$ cat src/rtl/fifo_bank_if.sv
// rtl/fifo_bank_if.sv - push/pop command and status bundle for fifo_bank
interface fifo_bank_if #(
  parameter int DATA_WIDTH = 10
) ();
  logic                  push;
  logic [1:0]            push_id;
  logic [DATA_WIDTH-1:0] data_in;
  logic                  read;
  logic [1:0]            pop_id;
  logic [DATA_WIDTH-1:0] data_out;
  logic                  valid;
  logic [3:0]            empty;
  logic [3:0]            full;
  logic [3:0]            almost_full;
  logic                  error;

  modport master (
    output push, push_id, data_in, read, pop_id,
    input  data_out, valid, empty, full, almost_full, error
  );

  modport slave (
    input  push, push_id, data_in, read, pop_id,
    output data_out, valid, empty, full, almost_full, error
  );
endinterface

$ cat src/rtl/fifo_bank.sv
// rtl/fifo_bank.sv - four independent FIFOs with registered pop output and error pulse
module fifo_bank #(
  parameter int DATA_WIDTH = 10,
  parameter int DEPTH      = 4,
  parameter int AF_LEVEL   = 3
) (
  input logic        clk,
  input logic        reset,
  fifo_bank_if.slave bus
);
  localparam int AW = $clog2(DEPTH);

  logic [DATA_WIDTH-1:0] mem [4][DEPTH];
  logic [AW-1:0]         wr_ptr [4];
  logic [AW-1:0]         rd_ptr [4];
  logic [AW:0]           count  [4];

  logic [DATA_WIDTH-1:0] data_out_q;
  logic                  valid_q;
  logic                  error_q;
  logic                  pop_ok;
  logic                  push_ok;
  logic [3:0]            empty_c;
  logic [3:0]            full_c;
  logic [3:0]            af_c;

  always_comb begin
    pop_ok  = bus.read && (count[bus.pop_id] != '0);
    // A full queue still accepts a push when the same edge pops it.
    push_ok = bus.push && ((count[bus.push_id] != (AW+1)'(DEPTH)) ||
                           (pop_ok && (bus.pop_id == bus.push_id)));
  end

  always_comb begin
    empty_c = '0;
    full_c  = '0;
    af_c    = '0;
    for (int q = 0; q < 4; q++) begin
      empty_c[q] = (count[q] == '0);
      full_c[q]  = (count[q] == (AW+1)'(DEPTH));
      af_c[q]    = (count[q] >= (AW+1)'(AF_LEVEL));
    end
  end

  always_ff @(posedge clk) begin
    if (push_ok) begin
      mem[bus.push_id][wr_ptr[bus.push_id]] <= bus.data_in;
    end
  end

  always_ff @(posedge clk) begin
    if (reset) begin
      for (int q = 0; q < 4; q++) begin
        wr_ptr[q] <= '0;
        rd_ptr[q] <= '0;
        count[q]  <= '0;
      end
      data_out_q <= '0;
      valid_q    <= 1'b0;
      error_q    <= 1'b0;
    end else begin
      for (int q = 0; q < 4; q++) begin
        if (push_ok && (bus.push_id == 2'(q))) begin
          wr_ptr[q] <= wr_ptr[q] + 1'b1;
        end
        if (pop_ok && (bus.pop_id == 2'(q))) begin
          rd_ptr[q] <= rd_ptr[q] + 1'b1;
        end
        case ({push_ok && (bus.push_id == 2'(q)), pop_ok && (bus.pop_id == 2'(q))})
          2'b10:   count[q] <= count[q] + 1'b1;
          2'b01:   count[q] <= count[q] - 1'b1;
          default: count[q] <= count[q];
        endcase
      end
      if (pop_ok) begin
        data_out_q <= mem[bus.pop_id][rd_ptr[bus.pop_id]];
      end
      valid_q <= pop_ok;
      error_q <= (bus.push && !push_ok) || (bus.read && !pop_ok);
    end
  end

  assign bus.data_out    = data_out_q;
  assign bus.valid       = valid_q;
  assign bus.error       = error_q;
  assign bus.empty       = empty_c;
  assign bus.full        = full_c;
  assign bus.almost_full = af_c;
endmodule
$ cat src/flat_wrapper.sv
// flat-port wrapper written by rule: the top's interface ports become plain ports
module fifo_bank_flat 
#(
  parameter int DATA_WIDTH = 10,
  parameter int DEPTH      = 4,
  parameter int AF_LEVEL   = 3
)
  (clk, reset, bus_push, bus_push_id, bus_data_in, bus_read, bus_pop_id, bus_data_out, bus_valid, bus_empty, bus_full, bus_almost_full, bus_error);
  fifo_bank_if #(.DATA_WIDTH(DATA_WIDTH)) bus_i ();
  input logic clk;
  input logic reset;
  input wire logic [$bits(bus_i.push)-1:0] bus_push;
  input wire logic [$bits(bus_i.push_id)-1:0] bus_push_id;
  input wire logic [$bits(bus_i.data_in)-1:0] bus_data_in;
  input wire logic [$bits(bus_i.read)-1:0] bus_read;
  input wire logic [$bits(bus_i.pop_id)-1:0] bus_pop_id;
  output wire logic [$bits(bus_i.data_out)-1:0] bus_data_out;
  output wire logic [$bits(bus_i.valid)-1:0] bus_valid;
  output wire logic [$bits(bus_i.empty)-1:0] bus_empty;
  output wire logic [$bits(bus_i.full)-1:0] bus_full;
  output wire logic [$bits(bus_i.almost_full)-1:0] bus_almost_full;
  output wire logic [$bits(bus_i.error)-1:0] bus_error;
  assign bus_i.push = bus_push;
  assign bus_i.push_id = bus_push_id;
  assign bus_i.data_in = bus_data_in;
  assign bus_i.read = bus_read;
  assign bus_i.pop_id = bus_pop_id;
  assign bus_data_out = bus_i.data_out;
  assign bus_valid = bus_i.valid;
  assign bus_empty = bus_i.empty;
  assign bus_full = bus_i.full;
  assign bus_almost_full = bus_i.almost_full;
  assign bus_error = bus_i.error;
  fifo_bank #(.DATA_WIDTH(DATA_WIDTH), .DEPTH(DEPTH), .AF_LEVEL(AF_LEVEL)) u_core (.clk(clk), .reset(reset), .bus(bus_i));
endmodule
$ cat config.mk
export PLATFORM = ihp-sg13g2
export DESIGN_NAME = fifo_bank_flat
export DESIGN_NICKNAME = d
export VERILOG_FILES = /design/src/rtl/fifo_bank_if.sv /design/src/rtl/fifo_bank.sv /design/src/flat_wrapper.sv
export SDC_FILE = /design/constraint.sdc
export NUM_CORES = 1
export LEC_CHECK = 0
export BUFFER_PORTS_ARGS = -buffer_cell sg13g2_buf_1
export CAP_MARGIN = 20
export CORE_MARGIN = 20
export CORE_UTILIZATION = 56
export CTS_BUF_LIST = sg13g2_buf_8
export DETAILED_ROUTE_END_ITERATION = 6
export PLACE_DENSITY = 0.87
export SKIP_CTS_REPAIR_TIMING = 1
export SLEW_MARGIN = 20
export SYNTH_ARGS = -nofsm -noshare
export SYNTH_HDL_FRONTEND = slang
export SYNTH_SLANG_ARGS = --single-unit
$ cat constraint.sdc
create_clock -name clk -period 1.45 [get_ports clk]
set_input_delay 0.29 -clock clk [delete_from_list [all_inputs] [get_ports clk]]
set_output_delay 0.29 -clock clk [all_outputs]
set_load 0.005 [all_outputs]
# Word-level counts from Yosys, hierarchy flattened

Memories as Yosys holds them, arrays and structs flattened.
Cells that the tools add are included.

Order comparisons: 7
Multiplexer cells: 89
Reduce and logical (&&, ||, !) cells: 29
Bitwise logic cells: 22
Add/sub/neg operators: 16
Equality and inequality tests: 20

Operators with widths:

| kind                | number |
|---|---|
| $mux 1              | 63 |
| $mux 40             | 1 |
| $mux 3              | 12 |
| $mux 10             | 3 |
| $bmux 10 s2         | 1 |
| $demux 10 s2        | 1 |
| $or 1x1->1          | 20 |
| $add 2x1->2 const B | 8 |
| $eq 2x2->1 const B  | 8 |
| $mux 2              | 8 |
| $logic_and 1x1->1   | 14 |
| $add 3x1->3 const B | 4 |
| $eq 2x1->1 const B  | 6 |
| $eq 3x3->1 const B  | 4 |
| $ge 3x2->1 const B  | 4 |
| $logic_not 3->1     | 4 |
| $sub 3x1->3 const B | 4 |
| $reduce_or 2->1     | 4 |
| $ge 3x3->1 const B  | 2 |
| $not 2->3           | 2 |
| $logic_not 2->1     | 2 |
| $lt 3x1->1 const B  | 1 |
| $ne 3x3->1 const B  | 1 |
| $reduce_bool 3->1   | 1 |
| other kinds (3)     | 5 |

Memories kept: 4
Bits in writable memories: 188
Flip-flop bits (word level): 12
Input bits: 18
Word-level logic and storage cells: 190
Output and inout bits: 24

Memories:

| name          | words | bits a word | rd ports | clocked after memory_dff | wr ports | RTL line        | text |
|---|---|---|---|---|---|---|---|
| u_core.mem    | 4     | 40          | 1        | 0                        | 1        | fifo_bank.sv:13 | `logic [DATA_WIDTH-1:0] mem [4][DEPTH];` |
| u_core.count  | 4     | 3           | 6        | 0                        | 4        | fifo_bank.sv:16 | `logic [AW:0] count [4];` |
| u_core.rd_ptr | 4     | 2           | 5        | 0                        | 4        | fifo_bank.sv:15 | `logic [AW-1:0] rd_ptr [4];` |
| u_core.wr_ptr | 4     | 2           | 5        | 0                        | 4        | fifo_bank.sv:14 | `logic [AW-1:0] wr_ptr [4];` |

# Longest topological paths before layout

Gate-level depths: netlist of run 1.
An unclocked memory read counts as a cell.

Depth after elaboration: 14
Mapped depth: 9
Gate-level depth less buffers: 7

# Worst setup path after synthesis of run 1

Ideal clock, no wire load.

Kind: in2reg
From: input bus_pop_id[1]
To: memory u_core.mem[3][20] (netlist name)
Stages: 8
Arrival: 1278 ps
Setup slack: 49 ps
Library setup time: 122 ps
Required time: 1328 ps
Buffers on the path: 3
Path through: buf_2 -> xor2_1 -> nor4_1 -> a21o_1 -> buf_8 -> nor2b_1 -> buf_8 -> mux2_1

Longest elaborated chain between the ends: 8
Elaborated cells between the ends (all ways): 9
Classes of those cells: eq/ne (1); mux (2); reduce/logical (5); memory (1)

Ends and longest elaborated chain:

| item                              | RTL line           | text |
|---|---|---|
| start, declared                   | flat_wrapper.sv:16 | `input wire logic [$bits(bus_i.pop_id)-1:0] bus_pop_id;` |
| $mem_v2 4x3                       | --                 |  |
| $reduce_bool 3->1                 | fifo_bank.sv:28    | `pop_ok = bus.read && (count[bus.pop_id] != '0);` |
| $logic_and 1x1->1                 | fifo_bank.sv:28    |  |
| $logic_and 1x1->1 (*)             | fifo_bank.sv:31    | `(pop_ok && (bus.pop_id == bus.push_id)));` |
| $logic_or 1x1->1 (*)              | fifo_bank.sv:30    | `push_ok = bus.push && ((count[bus.push_id] != (AW+1)'(DEPTH)) \|\|` |
| $logic_and 1x1->1 (*)             | fifo_bank.sv:30    |  |
| $mux 1 (*)                        | fifo_bank.sv:46    | `if (push_ok) begin` |
| $mux 40 (implied by the code) (*) | fifo_bank.sv:47    | `mem[bus.push_id][wr_ptr[bus.push_id]] <= bus.data_in;` |
| end, declared                     | fifo_bank.sv:13    |  |

Mark *: on every way between the ends. The rest lies on a longest branch, timed or not.

==> metrics.md, run 1 <==
| Metric | Value |
|---|---|
| Status | `finished, violations left` |
| Failing checks | `max-fanout violations` |
| Commonest cells after routing, fill and taps aside | `dfrbpq_1 (200), tiehi (200), mux2_1 (170)` |
| Seq pwr share | `61.8%` |
| GRT Resource Usage Total | `8.87%` |
| Hold slack | `182 ps` |
| Buf/Inv on CP | `1` |
| Cell Area, Synth | `0.0177 mm^2` |
| Clk pwr share | `28.6%` |
| Net Sw Frac | `16.6%` |
| Setup violators final | `0` |
| Vias in the first global route | `6660` |
| Total Routed Length | `31.7 mm` |
| Yosys reg bits | `200` |
| Max incr delay on CP | `280 ps` |
| Core ar. | `0.0309 mm^2` |
| Clk slew on worst S/H paths | `30 ps` |
| Crit share post-route | `99.2%` |
| Initial antenna violation count | `0` |
| Dominant cells by area after synthesis | `dfrbpq_1 (55%), mux2_1 (17%), mux4_1 (12%)` |
| Die Ht | `218 um` |
| Placed cell count | `1004` |
| Post-detail-place hpwl | `23.7 mm` |
| Final instance area | `0.0216 mm^2` |
| Largest net degree at the start of global routing | `17` |
| Post-Layout Cell Count | `1065` |
| Worst path slowest cell | `mux4_1` |
| Layout cell share with drive strength beyond 1 | `11.9%` |
| Slew Limit Fails | `0` |
| Synth Area per Inst | `25.5 um^2` |
| Cell accounting for the most synthesized area | `dfrbpq_1` |
| Syn Inst Count | `694` |
| WL Metal3 | `14.1 mm` |
| Global-route wire length before repair | `48.1 mm` |
| WP data arrival | `1630 ps` |
| Startpoint types | `flop` |
| CTS buffer count | `49` |
| Int Power | `11.8 mW` |
| TAP cells | `0` |
| Crit-path leading delay family | `multiplexers` |
| RSZ-0062 raised after global routing | `true` |
| H-tree Lvls | `5` |
| Slew @ Worst Pin | `306 ps` |
| Max-fanout violation count | `1` |
| Critical-path maximum fanout | `6` |
| Starting Density | `57.4%` |
| Post-Place Cell Area | `0.0202 mm^2` |
| Max Freq | `695 MHz` |
| DRT Metal2 WL | `16.8 mm` |
| Routed Antenna Nets | `0` |
| Worst skew pair latency | `320 ps` |
| Max-slew headroom | `87.8%` |
| Boundary Pins | `42` |
| DIE AREA | `0.0475 mm^2` |
| Final #Nets | `1077` |
| Psw | `2.34 mW` |
| CP Capture Type | `flop` |
| Worst hold-check path type | `in2reg` |
| PwrDens | `654 mW/mm^2` |
| Diodes inserted | `0` |
| IO Port Bufs | `41` |
| Initial drt markers | `277` |
| Die width | `218 um` |
| Final Hold Fails | `0` |
| Seq/Total Area, Yosys | `55.3%` |
| Row count | `46` |
| Lkg Pwr | `750 nW` |
| Yosys warnings | `1` |
| Drt pass-1 iters | `4` |
| Clk buf depth | `3` |
| Combinational share of power | `9.6%` |
| Post-synth top area share | `55.3%` |
| Root buffer cell | `buf_8` |
| Final core occ | `69.9%` |
| CP Class | `reg2reg` |
| Max-cap violations | `0` |
| Clock Sinks | `200` |
| Area Overhead vs Synth | `21.8%` |
| Total grt overflow | `0` |
| Worst path required time | `1640 ps` |
| Worst setup skew after layout | `16.6 ps` |
| Worst VDD drop | `7760 uV` |
| Critical Path, Cell by Cell | `or3_1 -> mux4_1 -> a21o_2 -> buf_2 -> mux2_1 -> xnor2_1 -> nor2_1` |
| Gpl congestion | `0.492` |
| Clock tree from TritonCTS | `built` |
| DRC | `0` |
| Vias | `6203` |
| Power Total | `14.1 mW` |
| Metal4 wire len | `806 um` |
| Via density | `5.82` |
| Library cells used by synthesis | `29` |
| Routed WL per cell | `29.7 um` |
| Min Tclk post-route | `1440 ps` |
[area by class of cell]
type / instances / area, um^2
flip-flops and latches: 200 / 9800
fillers: 1251 / 9300
multi-input cells: 414 / 7090
repair buffers: 184 / 1990
tie cells: 200 / 1450
clock buffers: 49 / 1160
inverters: 10 / 56.2
clock inverters: 8 / 43.5
[cells by family (layout without fill, tap and decap cells)]
| logic type | Yosys count | in the layout | synth area share, % |
|---|---|---|---|
| buf+inv | 79 | 251 | 4.98 |
| flops | 200 | 200 | 55.3 |
| simple gates | 132 | 132 | 6.34 |
| other cells | 1 | 200 | 0.0410 |
| compound gates | 30 | 30 | 1.65 |
| mux | 227 | 227 | 29.7 |
| xor+xnor | 25 | 25 | 2.05 |
[Yosys cell counts, drive strengths merged]
cell type and number:
a21o 4, a21oi 23, a221oi 1, and2 14, and3 1, buf 69
dfrbpq 200, inv 10, mux2 170, mux4 57, nand2 39, nand2b 9
nand3 3, nand3b 4, nor2 35, nor2b 8, nor3 5, nor4 6
o21ai 2, or2 2, or3 6, tiehi 1, xnor2 17, xor2 8
[metrics by stage]
stage               worst slack [ps]  setup TNS, ps
floorplan                       49.2              0
global placement                -220         -20890
detailed placement              -279         -27260
CTS                             1.37              0
global route                   -65.9           -857
finish                          11.8              0
[path summary, 6_finish.rpt]
| path | slack (ps) | endpoint | startpoint | cells after the start |
|---|---|---|---|---|
| max | 10 | u_core.count[1][2]$_SDFFCE_PN0P_ | u_core.count[3][2]$_DFFE_PP_ | 7 |
| min | 180 | u_core.count[3][2]$_DFFE_PP_ | reset | 2 |
| max reg2reg | 10 | u_core.count[1][2]$_SDFFCE_PN0P_ | u_core.count[3][2]$_DFFE_PP_ | 7 |
| min reg2reg | 290 | u_core.bus.data_out[8]$_SDFFE_PP0P_ | u_core.bus.data_out[8]$_SDFFE_PP0P_ | 2 |
[power by group through the flow]
| stage | clock (mW) | sequential, mW | combinational, mW |
|---|---|---|---|
| global route | 4.27 | 8.77 | 1.47 |
| CTS | 4.06 | 8.72 | 1.32 |
| global placement | 0 | 8.76 | 1.28 |
| detailed placement | 0 | 8.79 | 1.31 |
| finish | 4.04 | 8.72 | 1.36 |
| floorplan | 0 | 8.68 | 1.05 |
[state kept, by name, indices dropped and copies added (netlist names)]
name and count:
u_core.bus.data_out 10, u_core.mem 160, u_core.count 12, u_core.bus.error 1
u_core.bus.valid 1, u_core.wr_ptr 8, u_core.rd_ptr 8
[per-layer routing]
layer | GRT usage [%] | part of all wire, % | vias up
Metal1 | - | - | 3238
Metal2 | 21.6 | 53 | 2855
Metal3 | 14.4 | 44 | 110
Metal4 | 0.305 | 2.5 | 0
Metal5 | 0 | 0 | -
Power figures use the tool's default switching activity.
==> run 2, diff against run 1 <==
ABC_AREA = 1   (was not set)
==> metrics.md, run 2 <==
| Metric | Value |
|---|---|
| Critical-path maximum fanout | `6` |
| RSZ-0062 raised after global routing | `true` |
| Worst VDD drop | `10500 uV` |
| Area Overhead vs Synth | `35.6%` |
| Synth Area per Inst | `16.5 um^2` |
| Clock tree from TritonCTS | `built` |
| Final #Nets | `1534` |
| H-tree Lvls | `5` |
| CP Class | `in2reg` |
| Final Hold Fails | `0` |
| DRT Metal2 WL | `23.1 mm` |
| Clk slew on worst S/H paths | `30 ps` |
| Vias | `9921` |
| PwrDens | `636 mW/mm^2` |
| Routed WL per cell | `31.0 um` |
| Cell accounting for the most synthesized area | `dfrbpq_1` |
| Worst setup skew after layout | `11.5 ps` |
| Largest net degree at the start of global routing | `17` |
| Buf/Inv on CP | `7` |
| Setup ws final | `-167 ps` |
| Core ar. | `0.0297 mm^2` |
| Top_reg_cell synth | `dfrbpq_1` |
| Startpoint types | `input port` |
| CTS buffer count | `49` |
| Slew @ Worst Pin | `291 ps` |
| Crit share post-route | `111%` |
| Max incr delay on CP | `240 ps` |
| Main combinational cell family by area after synthesis | `simple AND/OR/NAND/NOR gates` |
| Failing checks | `max-fanout violations, negative setup slack` |
| Seq/Total Area, Yosys | `57.1%` |
| Hold slack | `195 ps` |
| Worst path required time | `1600 ps` |
| Yosys warnings | `1` |
| Simple-gate area share of the yosys netlist | `19.5%` |
| Layout cell share with drive strength beyond 1 | `20.6%` |
| Via density | `6.52` |
| Lkg Pwr | `616 nW` |
| CP Capture Type | `flop` |
| XOR/XNOR share of the synthesized area | `0.761%` |
| Post-synth top area share | `57.1%` |
| Library cells used by synthesis | `28` |
| Worst path slowest cell | `nor4_1` |
| Commonest cells after routing, fill and taps aside | `tiehi (200), dfrbpq_1 (191), buf_1 (184)` |
| TAP cells | `0` |
| Vias in the first global route | `8660` |
| Total Routed Length | `47.1 mm` |
| Worst skew pair latency | `320 ps` |
| Root buffer cell | `buf_8` |
| Worst hold-check path type | `in2reg` |
| Max-cap violations | `0` |
| Most common cell after layout, fill and taps aside | `tiehi` |
| Crit-path leading delay family | `buffers and inverters` |
| Die Ht | `215 um` |
| Drt pass-1 iters | `5` |
| Min Tclk post-route | `1620 ps` |
| IO Port Bufs | `41` |
| Gpl congestion | `0.479` |
| Global-route wire length before repair | `58.4 mm` |
| WL Metal3 | `17.3 mm` |
| Total grt overflow | `0` |
| DIE AREA | `0.0462 mm^2` |
| Syn Inst Count | `1041` |
| Dominant cells by area after synthesis | `dfrbpq_1 (57%), nand2_1 (9.1%), o21ai_1 (8.3%)` |
| Yosys reg bits | `200` |
| Routed Antenna Nets | `0` |
| Post-detail-place hpwl | `28.3 mm` |
| Row count | `45` |
| Slew Limit Fails | `0` |
| Initial drt markers | `1018` |
| Clk buf depth | `3` |
| Mux cell area share after synthesis | `0%` |
| GRT Resource Usage Total | `10.9%` |
| WP data arrival | `1770 ps` |
| Max-slew headroom | `88.4%` |
| Final core occ | `78.3%` |
| Count leader, synth | `nand2_1` |
| Cell Area, Synth | `0.0172 mm^2` |
| Setup violators final | `113` |
| DRC | `0` |
| Diodes inserted | `0` |
| Initial antenna violation count | `0` |
| Critical Path, Cell by Cell | `buf_1 -> inv_2 -> nand2_2 -> inv_2 -> nand2_1 -> inv_1 -> nor4_1 -> inv_1 -> nor3_2 -> buf_8 -> nand2_2 -> buf_8 -> o21ai_1` |
| Boundary Pins | `42` |
| Metal4 wire len | `6.56 mm` |
| Clock Sinks | `200` |
| Die width | `215 um` |
| Max-fanout violation count | `1` |
| Complex-gate fraction of the synthesized area | `16.4%` |
| Largest register FFs | `160` |
| Max Freq | `619 MHz` |
| Starting Density | `57.7%` |
| Status | `finished, violations left` |
| Commonest cells post-synth | `nand2_1 (216), dfrbpq_1 (200), o21ai_1 (157)` |
run 2: cell types whose count changed after synthesis, moves of 27 or more:
cell,delta
a22oi_1,+84
inv_1,+36
mux2_1,-170
mux4_1,-57
nand2_1,+177
nand2_2,+27
nand3_1,+76
o21ai_1,+155
run 2: report_power, final:
group / internal (mW) / switching [mW] / total, mW
registers: 8.48 / 0.324 / 8.81
logic: 0.711 / 1.10 / 1.81
clock network: 2.50 / 1.69 / 4.19
total: 11.7 / 3.11 / 14.8
run 2: cells by family after synthesis:
group / Yosys count
AND/OR/NAND/NOR: 412
AO/OA/AOI/OAI: 292
flip-flops: 200
buffers and inverters: 127
XOR/XNOR: 9
other: 1
run 2: through the flow:
stage / area, um^2 / power (mW) / cells / setup TNS [ps] / setup WS [ps]
after floorplan: 18600 / 9.63 / 1240 / 0 / 23.1
after global placement: 20400 / 10.2 / 1426 / -27850 / -196
after detailed placement: 20400 / 10.3 / 1427 / -40880 / -471
after CTS: 21600 / 14.3 / 1484 / -1410 / -170
after global routing: 23300 / 15.2 / 1522 / -21900 / -276
final: 23300 / 14.8 / 1522 / -5870 / -167
run 2: worst register-to-register path, delay by kind of cell (launching register included):
kind            cells  stage delay, ps
compound gates      3             420
simple gates        6             510
flops               1             200
buf+inv             3             300
run 2: area by class of cell:
type | count | area (um^2)
clock buffers | 49 | 1160
repair buffers | 299 | 3850
flip-flops and latches | 200 | 9810
fillers | 1033 | 6450
inverters | 53 | 328
clock inverters | 8 | 43.5
tie cells | 200 | 1450
multi-input cells | 713 | 6630
run 2: metal layers:
layer | GRT usage [%] | part of all wire (%)
Metal2 | 28.7 | 49
Metal3 | 15.7 | 37
Metal4 | 0.675 | 14
Metal5 | 0 | 0.20
run 2: path summary, 6_finish.rpt:
kind / startpoint / to / slack (ps) / depth (start not counted)
setup / recovery: bus_push_id[0] / u_core.mem[2][17]$_DFFE_PP_ / -170 / 13
hold / removal: bus_data_in[4] / u_core.mem[3][34]$_DFFE_PP_ / 200 / 3
setup reg to reg: u_core.count[3][0]$_DFFE_PP_ / u_core.mem[2][17]$_DFFE_PP_ / -150 / 12
hold reg to reg: u_core.mem[2][28]$_DFFE_PP_ / u_core.mem[2][28]$_DFFE_PP_ / 290 / 2
